`config.mk`:
```
export PLATFORM = ihp-sg13g2
export DESIGN_NAME = gray_counter_param
export DESIGN_NICKNAME = d
export VERILOG_FILES = /design/src/rtl/gray_counter_param.sv
export SDC_FILE = /design/constraint.sdc
export NUM_CORES = 1
export LEC_CHECK = 0
export ABC_AREA = 0
export BUFFER_PORTS_ARGS = -buffer_cell sg13g2_buf_2
export CORE_AREA = 20 20 83 86
export DETAILED_ROUTE_END_ITERATION = 12
export DIE_AREA = 0 0 103 106
export GPL_ROUTABILITY_DRIVEN = 0
export HOLD_SLACK_MARGIN = 0.08
export SKIP_CTS_REPAIR_TIMING = 1
export SLEW_MARGIN = 30
export SYNTH_ARGS = -nofsm -noshare
export SYNTH_HDL_FRONTEND = slang
export SYNTH_SLANG_ARGS = --single-unit
```
`constraint.sdc`:
```
create_clock -name Clk -period 0.8 [get_ports Clk]
set_input_delay 0.04 -clock Clk [delete_from_list [all_inputs] [get_ports Clk]]
set_output_delay 0.04 -clock Clk [all_outputs]
set_load 0.005 [all_outputs]
```
`src/rtl/gray_counter_param.sv`:
```
// Parametrised Gray-code counter with up/down, parallel load, wrap/saturate,
// sticky overflow/underflow flags, a terminal-count pulse and a binary mirror.
module gray_counter_param #(
    parameter int unsigned WIDTH    = 3,
    parameter bit          SATURATE = 1'b0
) (
    input  logic             Clk,
    input  logic             Reset,
    input  logic             En,
    input  logic             Dir,
    input  logic             Load,
    input  logic [WIDTH-1:0] LoadVal,
    input  logic             ClrFlag,
    output logic [WIDTH-1:0] Output,
    output logic [WIDTH-1:0] BinOut,
    output logic             Overflow,
    output logic             Underflow,
    output logic             Carry
);

    localparam logic [WIDTH-1:0] CntMax = {WIDTH{1'b1}};
    localparam logic [WIDTH-1:0] CntOne = {{(WIDTH-1){1'b0}}, 1'b1};

    logic [WIDTH-1:0] r_cnt;
    logic             r_ovf;
    logic             r_unf;
    logic             r_carry;

    logic [WIDTH-1:0] w_load_bin;
    logic [WIDTH-1:0] w_cnt_nxt;
    logic             w_at_max;
    logic             w_at_zero;
    logic             w_ovf_evt;
    logic             w_unf_evt;

    // Binary bit i is the XOR of all Gray bits at or above i.
    always_comb begin
        w_load_bin = '0;
        for (int i = 0; i < int'(WIDTH); i++) begin
            w_load_bin[i] = ^(LoadVal >> i);
        end
    end

    assign w_at_max  = (r_cnt == CntMax);
    assign w_at_zero = (r_cnt == '0);
    assign w_ovf_evt = En && !Load && !Dir && w_at_max;
    assign w_unf_evt = En && !Load && Dir && w_at_zero;

    always_comb begin
        w_cnt_nxt = r_cnt;
        if (Load) begin
            w_cnt_nxt = w_load_bin;
        end else if (En) begin
            if (!Dir) begin
                if (!w_at_max) begin
                    w_cnt_nxt = r_cnt + CntOne;
                end else if (!SATURATE) begin
                    w_cnt_nxt = '0;
                end
            end else begin
                if (!w_at_zero) begin
                    w_cnt_nxt = r_cnt - CntOne;
                end else if (!SATURATE) begin
                    w_cnt_nxt = CntMax;
                end
            end
        end
    end

    // A terminal event in the same cycle as ClrFlag keeps its own flag set.
    always_ff @(posedge Clk) begin
        if (Reset) begin
            r_cnt   <= '0;
            r_ovf   <= 1'b0;
            r_unf   <= 1'b0;
            r_carry <= 1'b0;
        end else begin
            r_cnt   <= w_cnt_nxt;
            r_ovf   <= w_ovf_evt || (r_ovf && !ClrFlag);
            r_unf   <= w_unf_evt || (r_unf && !ClrFlag);
            r_carry <= w_ovf_evt || w_unf_evt;
        end
    end

    assign Output    = r_cnt ^ (r_cnt >> 1);
    assign BinOut    = r_cnt;
    assign Overflow  = r_ovf;
    assign Underflow = r_unf;
    assign Carry     = r_carry;

endmodule

```
==> reports/results.tsv, run 1 <==
stage	metric	value	unit
layout	final net count	84	
grt	vias in the first global route	375	
clocking	Root Buffer	buf_2	
yosys	Seq/Total Area, Yosys	42.1	%
flow_run	Max Cap Violations	0	
grt	global-route wire length before repair	2240	um
yosys	Synth Flop Type	dfrbpq_1	
clocking	CTS H-tree lvls	1	
layout	most frequent cells in the layout	21 x buf_2, 7 x a21oi_1, 6 x tiehi, 6 x xor2_1	
grt	Metal3 Track Usage GR	3.32	%
grt	global routing Metal2 resource utilization	5.10	%
sta	Slew @ Worst Pin	176	ps
sta	Final min period	767	ps
clocking	CTS tree	done	
sta	fin crit share	95.9	%
yosys	Synth top area share	42.1	%
routing	via count	387	
yosys	Cells after Synth	46	
sta	Setup Viol. Count Final	0	
setup_path	CP Capture Type	flip-flop	
floorplanning	die area	10900	um^2
floorplanning	DIE HEIGHT	106	um
grt	initial antenna violation count	0	
grt	Tot GR Track Use	2.04	%
grt	routing usage on Metal4	0	%
grt	GRT Residual Overflow	0	
yosys	synthesized area	699	um^2
clocking	Clock transition at path regs	40	ps
routing	WL Metal3	744	um
yosys	#FFs+latches synth	6	
routing	WL per Instance	21.3	um
yosys	post-synthesis cell type count	20	
routing	overall routed net length	1550	um
yosys	Mean Syn Cell Area	15.2	um^2
routing	via density per instance	5.30	
routing	Metal2 WL	728	um
setup_path	CP max stage cell	dfrbpq_2	
sta	FMAX	1300	MHz
routing	drt drc	0	
yosys	xor and xnor fraction of the mapped netlist area	14.5	%
setup_path	critical path fanouts, max	5	
routing	Routed Antenna Nets	0	
routing	DR pass1 iterations	4	
sta	setup TNS	0	ps
sta	skew final	1.35	ps
status	status	finished, final reports clean	
yosys	compound-gate portion of the synthesized area	14.5	%
yosys	main combinational cell family by area after synthesis	simple AND/OR/NAND/NOR gates	
clocking	clock sinks	6	
setup_path	CP arrival	790	ps
routing	Routed Metal4 length	82	um
floorplanning	Tapcells	0	
floorplanning	Die Span X	103	um
floorplanning	Core ar.	3770	um^2
grt	grt peak-use layer	Metal2	
yosys	dominant cell type by area after synthesis	dfrbpq_1	
floorplanning	Initial Util	18.5	%
sta	max-fanout violation count	0	
sta	Final Max Slew Viols	0	
setup_path	CP peak stage delay	210	ps
sta	Rel. slew slack	93.0	%
yosys	Simple-Gate Fraction of Synth Area	20.3	%
min_path	Hold Crit Class	input pin to flip-flop	
layout	commonest non-fill, non-tap cell in the layout	buf_2	
layout	Layout area overhead	35.1	%
clocking	Clock Latency Late Sink	140	ps
pwr	P per Cell Area	766	nW/um^2
yosys	top cells by area, synth	dfrbpq_1 42%, xor2_1 12%, a21oi_1 9.1%, o21ai_1 3.9%, buf_8 3.4%	
grt	largest net degree at the start of global routing	9	
routing	DR iter-0 viols	61	
pwr	worst vdd rail ir drop	0.00102	V
pwr	Leakage Power	181	nW
setup_path	CP cell instances	nor2b_2 -> and2_1 -> nand4_1 -> a21oi_1	
sta	final hold vios	0	
clocking	CTS Buf Count	3	
yosys	Syn. warnings	1	
floorplanning	I/O pin count	18	
layout	share of cells above drive strength 1	35.6	%
sta	RSZ-0062 raised after global routing	true	
layout	diode count	0	
layout	fin util	25.0	%
floorplanning	row cnt	16	
place	Post-DP HPWL	1230	um
yosys	multiplexer share of the synthesized area	0	%
setup_path	kind of critical path	flip-flop to flip-flop	
place	Port-buffer cells	17	
setup_path	Worst Path Required	820	ps
setup_path	CP Launch Type	flip-flop	
clocking	CTS max path bufs	2	
-- worst max-delay path, delay by kind of cell (launching register included) --
family          cells  cell delay, ps
simple gates        3             350
flops               1             210
compound gates      1              90
-- layer usage --
| layer | part of all wire, % | up-vias |
|---|---|---|
| Metal4 | 5.3 | 0 |
| Metal1 | - | 204 |
| Metal5 | 0 | - |
| Metal2 | 47 | 170 |
| Metal3 | 48 | 13 |
-- registers in the layout, summed over array words and instances (netlist names) --
signal,count
Underflow,1
Carry,1
BinOut,3
Overflow,1
-- logic make-up after synthesis --
kind of cell              count (synthesis)
AOI/OAI and AO/OA                        11
xor gates and xnor gates                  7
buffers and inverters                     6
DFF                                       6
other                                     1
and+or+nand+nor                          15
-- final timing paths --
check                               from                     end  slack (ps)  depth (start not counted)
hold / removal                     Reset  BinOut[1]$_SDFFE_PP0P_          40                          2
hold reg to reg      Overflow$_SDFF_PP0_     Overflow$_SDFF_PP0_         310                          2
setup / recovery  BinOut[0]$_SDFFE_PP0P_     Overflow$_SDFF_PP0_          30                          4
setup reg to reg  BinOut[0]$_SDFFE_PP0P_     Overflow$_SDFF_PP0_          30                          4
-- per-stage QoR --
| stage | total power, W | worst slack [ps] | cell area (um^2) | hold slack [ps] | std cells |
|---|---|---|---|---|---|
| floorplan | 0.000519 | 19.2 | 735 | 92.7 | 51 |
| global placement | 0.000571 | 0.845 | 873 | 193 | 68 |
| detailed placement | 0.000572 | -3.24 | 873 | 191 | 68 |
| CTS | 0.000716 | -24.4 | 900 | 33.0 | 71 |
| global route | 0.000759 | -25.4 | 943 | 34.8 | 73 |
| finish | 0.000723 | 32.9 | 943 | 36.9 | 73 |
-- cells in the mapped netlist, drive strengths merged (2+ instances only) --
master and count:
a21oi 7, dfrbpq 6, xor2 6, inv 4, nor2b 3, o21ai 3
and2 2, buf 2, nand2 2, nand2b 2, nor3 2
-- power by group --
group	switching, W	internal, W
Sequential	0.0000154	0.000428
Combinational	0.0000623	0.0000753
Clock	0.0000680	0.0000736
Total	0.000146	0.000577
-- cell type report --
cell class | instances | area, um^2
repair buffers | 21 | 194
inverters | 4 | 21.8
clock buffers | 3 | 27.2
fillers | 269 | 2830
tie cells | 6 | 43.5
flip-flops and latches | 6 | 298
multi-input cells | 33 | 359
Power figures use the tool's default switching activity.
==> run 2, diff against run 1 <==
ABC_AREA = 1   (was 0)
==> run 2 against run 1 <==
Effect of this change:
- clock skew hardly changed
- first-iteration DRC count down 54%
- synthesized area grew 6.8%
- critical endpoint is now BinOut[2]$_SDFFE_PP0P_
- global-route usage up 0.13 points
- clock-buffer cell count unchanged
- non-clock buffer count is 2 lower
- total power is 2.1% lower
- combinational power down 12%
- synthesized cell count is 24% higher
- register-to-register slack is essentially flat
==> reports/results.tsv, run 2 <==
stage	metric	value	unit	change
pwr	Pint	0.000559	W	-3.0%
sta	RSZ-0062 raised after global routing	false		
floorplanning	row cnt	16		unchanged
sta	setup TNS	0	ps	unchanged
layout	most frequent cells in the layout	20 x buf_2, 11 x nand2_1, 8 x inv_1, 6 x tiehi		
sta	Rel. slew slack	95.1	%	+2.2 points
yosys	compound-gate portion of the synthesized area	12.9	%	-1.7 points
floorplanning	DIE HEIGHT	106	um	unchanged
pwr	P per Cell Area	719	nW/um^2	-6.1%
layout	Layout area overhead	31.9	%	
pwr	combinational fraction of design power	17.3	%	-1.8 points
place	placed cells	79		+16%
setup_path	critical path fanouts, max	4		-1
clocking	CTS Buf Count	3		unchanged
yosys	#FFs+latches synth	6		unchanged
routing	DR iter-0 viols	28		-54%
status	status	finished, final reports clean		
floorplanning	Tapcells	0		unchanged
sta	Final Max Slew Viols	0		unchanged
clocking	CTS max path bufs	2		unchanged
floorplanning	Die Span X	103	um	unchanged
min_path	Hold Startpoint	ClrFlag		
setup_path	CP peak stage delay	240	ps	+30 ps
yosys	xor and xnor fraction of the mapped netlist area	3.89	%	-11 points
yosys	top cells by count, synth	11 x nand2_1, 8 x inv_1, 6 x dfrbpq_1, 5 x a21oi_1, 5 x nand3_1		
routing	via count	411		+6.2%
sta	Slew @ Worst Pin	122	ps	-54.1 ps
setup_path	CP Capture Type	flip-flop		
sta	FMAX	1320	MHz	+1.5%
grt	largest net degree at the start of global routing	9		unchanged
clocking	CTS tree	done		
routing	drt drc	0		unchanged
pwr	Leakage Power	175	nW	-3.4%
setup_path	kind of critical path	flip-flop to flip-flop		
yosys	Syn. warnings	1		unchanged
yosys	multiplexer share of the synthesized area	0	%	unchanged
yosys	dominant cell type by area after synthesis	dfrbpq_1		
setup_path	Reg2Reg Setup Slack	40	ps	about the same
grt	initial antenna violation count	0		unchanged
yosys	post-synthesis cell type count	20		unchanged
pwr	register share of total power	62.2	%	+0.9 points
pwr	clock share of power	20.5	%	+0.9 points
floorplanning	I/O pin count	18		unchanged
min_path	Hold Path End	Underflow$_SDFF_PP0_		
sta	max-fanout violation count	0		unchanged
flow_run	Max Cap Violations	0		unchanged
routing	DR pass1 iterations	4		unchanged
routing	via density per instance	4.95		-6.6%
layout	Storage cell area	298	um^2	unchanged
layout	commonest non-fill, non-tap cell in the layout	buf_2		
pwr	Total Power	0.000707	W	-2.1%
yosys	Mean Syn Cell Area	13.1	um^2	-14%
sta	Setup Viol. Count Final	0		unchanged
pwr	worst vdd rail ir drop	0.00155	V	+52%
sta	skew final	1.24	ps	-0.106 ps
sta	fin crit share	94.5	%	-1.4 points
clocking	Clock transition at path regs	40	ps	about the same
floorplanning	die area	10900	um^2	unchanged
yosys	Synth top area share	39.4	%	-2.7 points
yosys	count leader, synth	nand2_1		
place	Place WS	55.2	ps	+58.5 ps
yosys	Seq/Total Area, Yosys	39.4	%	-2.7 points
sta	final worst slack	44.2	ps	+11.2 ps
routing	overall routed net length	1640	um	+5.6%
grt	Tot GR Track Use	2.18	%	+0.13 points
setup_path	CP max stage cell	dfrbpq_1		
min_path	Hold Crit Class	input pin to flip-flop		
layout	number of flip-flops in the largest register	3		unchanged
place	Port-buffer cells	17		unchanged
routing	WL per Instance	19.8	um	-7.1%
layout	diode count	0		unchanged
layout	final net count	94		+12%
yosys	main combinational cell family by area after synthesis	simple AND/OR/NAND/NOR gates		
setup_path	Worst Path Required	830	ps	about the same
setup_path	Worst R2R Path Depth	5		+1
routing	Routed Antenna Nets	0		unchanged
setup_path	reg-to-reg endpoint	BinOut[2]$_SDFFE_PP0P_		
layout	share of cells above drive strength 1	38.6	%	+2.9 points
setup_path	CP arrival	780	ps	about the same
setup_path	Crit Reg-Reg Startpoint	BinOut[2]$_SDFFE_PP0P_		
clocking	Clock Latency Late Sink	150	ps	about the same
clocking	Root Buffer	buf_2		
clocking	clock sinks	6		unchanged
place	Post-DP HPWL	1330	um	+7.6%
grt	GRT Residual Overflow	0		unchanged
layout	fin util	26.1	%	+1.1 points
yosys	Synth Flop Type	dfrbpq_1		
setup_path	CP Launch Type	flip-flop		
layout	Fill cells	283		+5.2%
yosys	Cells after Synth	57		+24%
setup_path	CP most frequent cell	nor2b_1		
layout	non-filler cells, final	83		+14%
floorplanning	Core ar.	3770	um^2	unchanged
yosys	top cells by area, synth	dfrbpq_1 39%, nand2_1 11%, a21oi_1 6.1%, nand3_1 6.1%, inv_1 5.8%		
sta	Final min period	756	ps	-11.2 ps
setup_path	CP cell instances	inv_2 -> nor3_2 -> nand3_1 -> nor2b_1 -> nor2b_1		
pwr	P_sw	0.000148	W	+1.5%
grt	vias in the first global route	434		+16%
floorplanning	Initial Util	19.8	%	+1.2 points
sta	final hold vios	0		unchanged
min_path	hold depth	4		+2
pwr	Sw Ratio	20.9	%	+0.74 points
grt	global-route wire length before repair	2430	um	+8.7%
clocking	CTS H-tree lvls	1		unchanged
yosys	synthesized area	746	um^2	+6.8%
yosys	Simple-Gate Fraction of Synth Area	32.6	%	+12 points
layout	area taken by multi-input logic gates	368	um^2	+2.5%
run 2: changes by cell type in the layout (fill, tap and decap cells not counted), moves of 3 or more:
| cell | change |
|---|---|
| inv_1 | +4 |
| nand3_1 | +5 |
| o21ai_1 | -3 |
| nand2_1 | +9 |
| xor2_1 | -5 |
run 2: metal layers:
metal | vias up | wire length, um | track usage [%]
Metal5 | - | 0 | 0
Metal4 | 0 | 10 | 0
Metal3 | 4 | 751 | 3.72
Metal2 | 179 | 879 | 5.20
Metal1 | 228 | - | -
run 2: kinds of logic (layout without fill, tap and decap cells):
family,after synthesis,in the layout
compound gates,9,9
xor+xnor,2,2
buf+inv,12,33
flops,6,6
other cells,1,6
simple gates,27,27
run 2: area by class of cell:
type                       count  area share [%]
clock buffer                   3            2.77
multi-input combinational     38            37.5
timing repair buffer          19            18.1
inverter                      11            7.01
sequential                     6            30.3
tie                            6            4.43
run 2: worst max path at each step:
stage | start | endpoint | slack, ps
4_1_cts | BinOut[1]$_SDFFE_PP0P_ | BinOut[2]$_SDFFE_PP0P_ | 20
3_5_place_dp | BinOut[1]$_SDFFE_PP0P_ | Carry$_SDFF_PP0_ | 60
6_report | BinOut[2]$_SDFFE_PP0P_ | BinOut[2]$_SDFFE_PP0P_ | 40
3_3_place_gp | BinOut[0]$_SDFFE_PP0P_ | Carry$_SDFF_PP0_ | 80
5_1_grt | BinOut[2]$_SDFFE_PP0P_ | BinOut[2]$_SDFFE_PP0P_ | 1
2_1_floorplan | BinOut[2]$_SDFFE_PP0P_ | BinOut[2]$_SDFFE_PP0P_ | 110
run 2: worst max-delay path: cells and delay by family, from the launching register on:
family / cells / cell delay [ps]
AND/OR/NAND/NOR: 4 / 360
flip-flops: 1 / 240
buffers and inverters: 1 / 50
run 2: stage by stage:
| stage | cell area, um^2 | hold slack (ps) |
|---|---|---|
| 2_1_floorplan | 782 | 89.9 |
| 5_1_grt | 983 | 110 |
| 4_1_cts | 963 | 48.7 |
| 3_5_place_dp | 936 | 209 |
| 3_3_place_gp | 936 | 211 |
| 6_report | 983 | 107 |
run 2: power groups by stage:
stage	logic (W)	registers (W)	clock network, W
3_3_place_gp	0.000119	0.000441	0
6_report	0.000122	0.000440	0.000145
4_1_cts	0.000121	0.000437	0.000150
2_1_floorplan	0.0000612	0.000440	0
3_5_place_dp	0.000119	0.000442	0
5_1_grt	0.000141	0.000441	0.000169
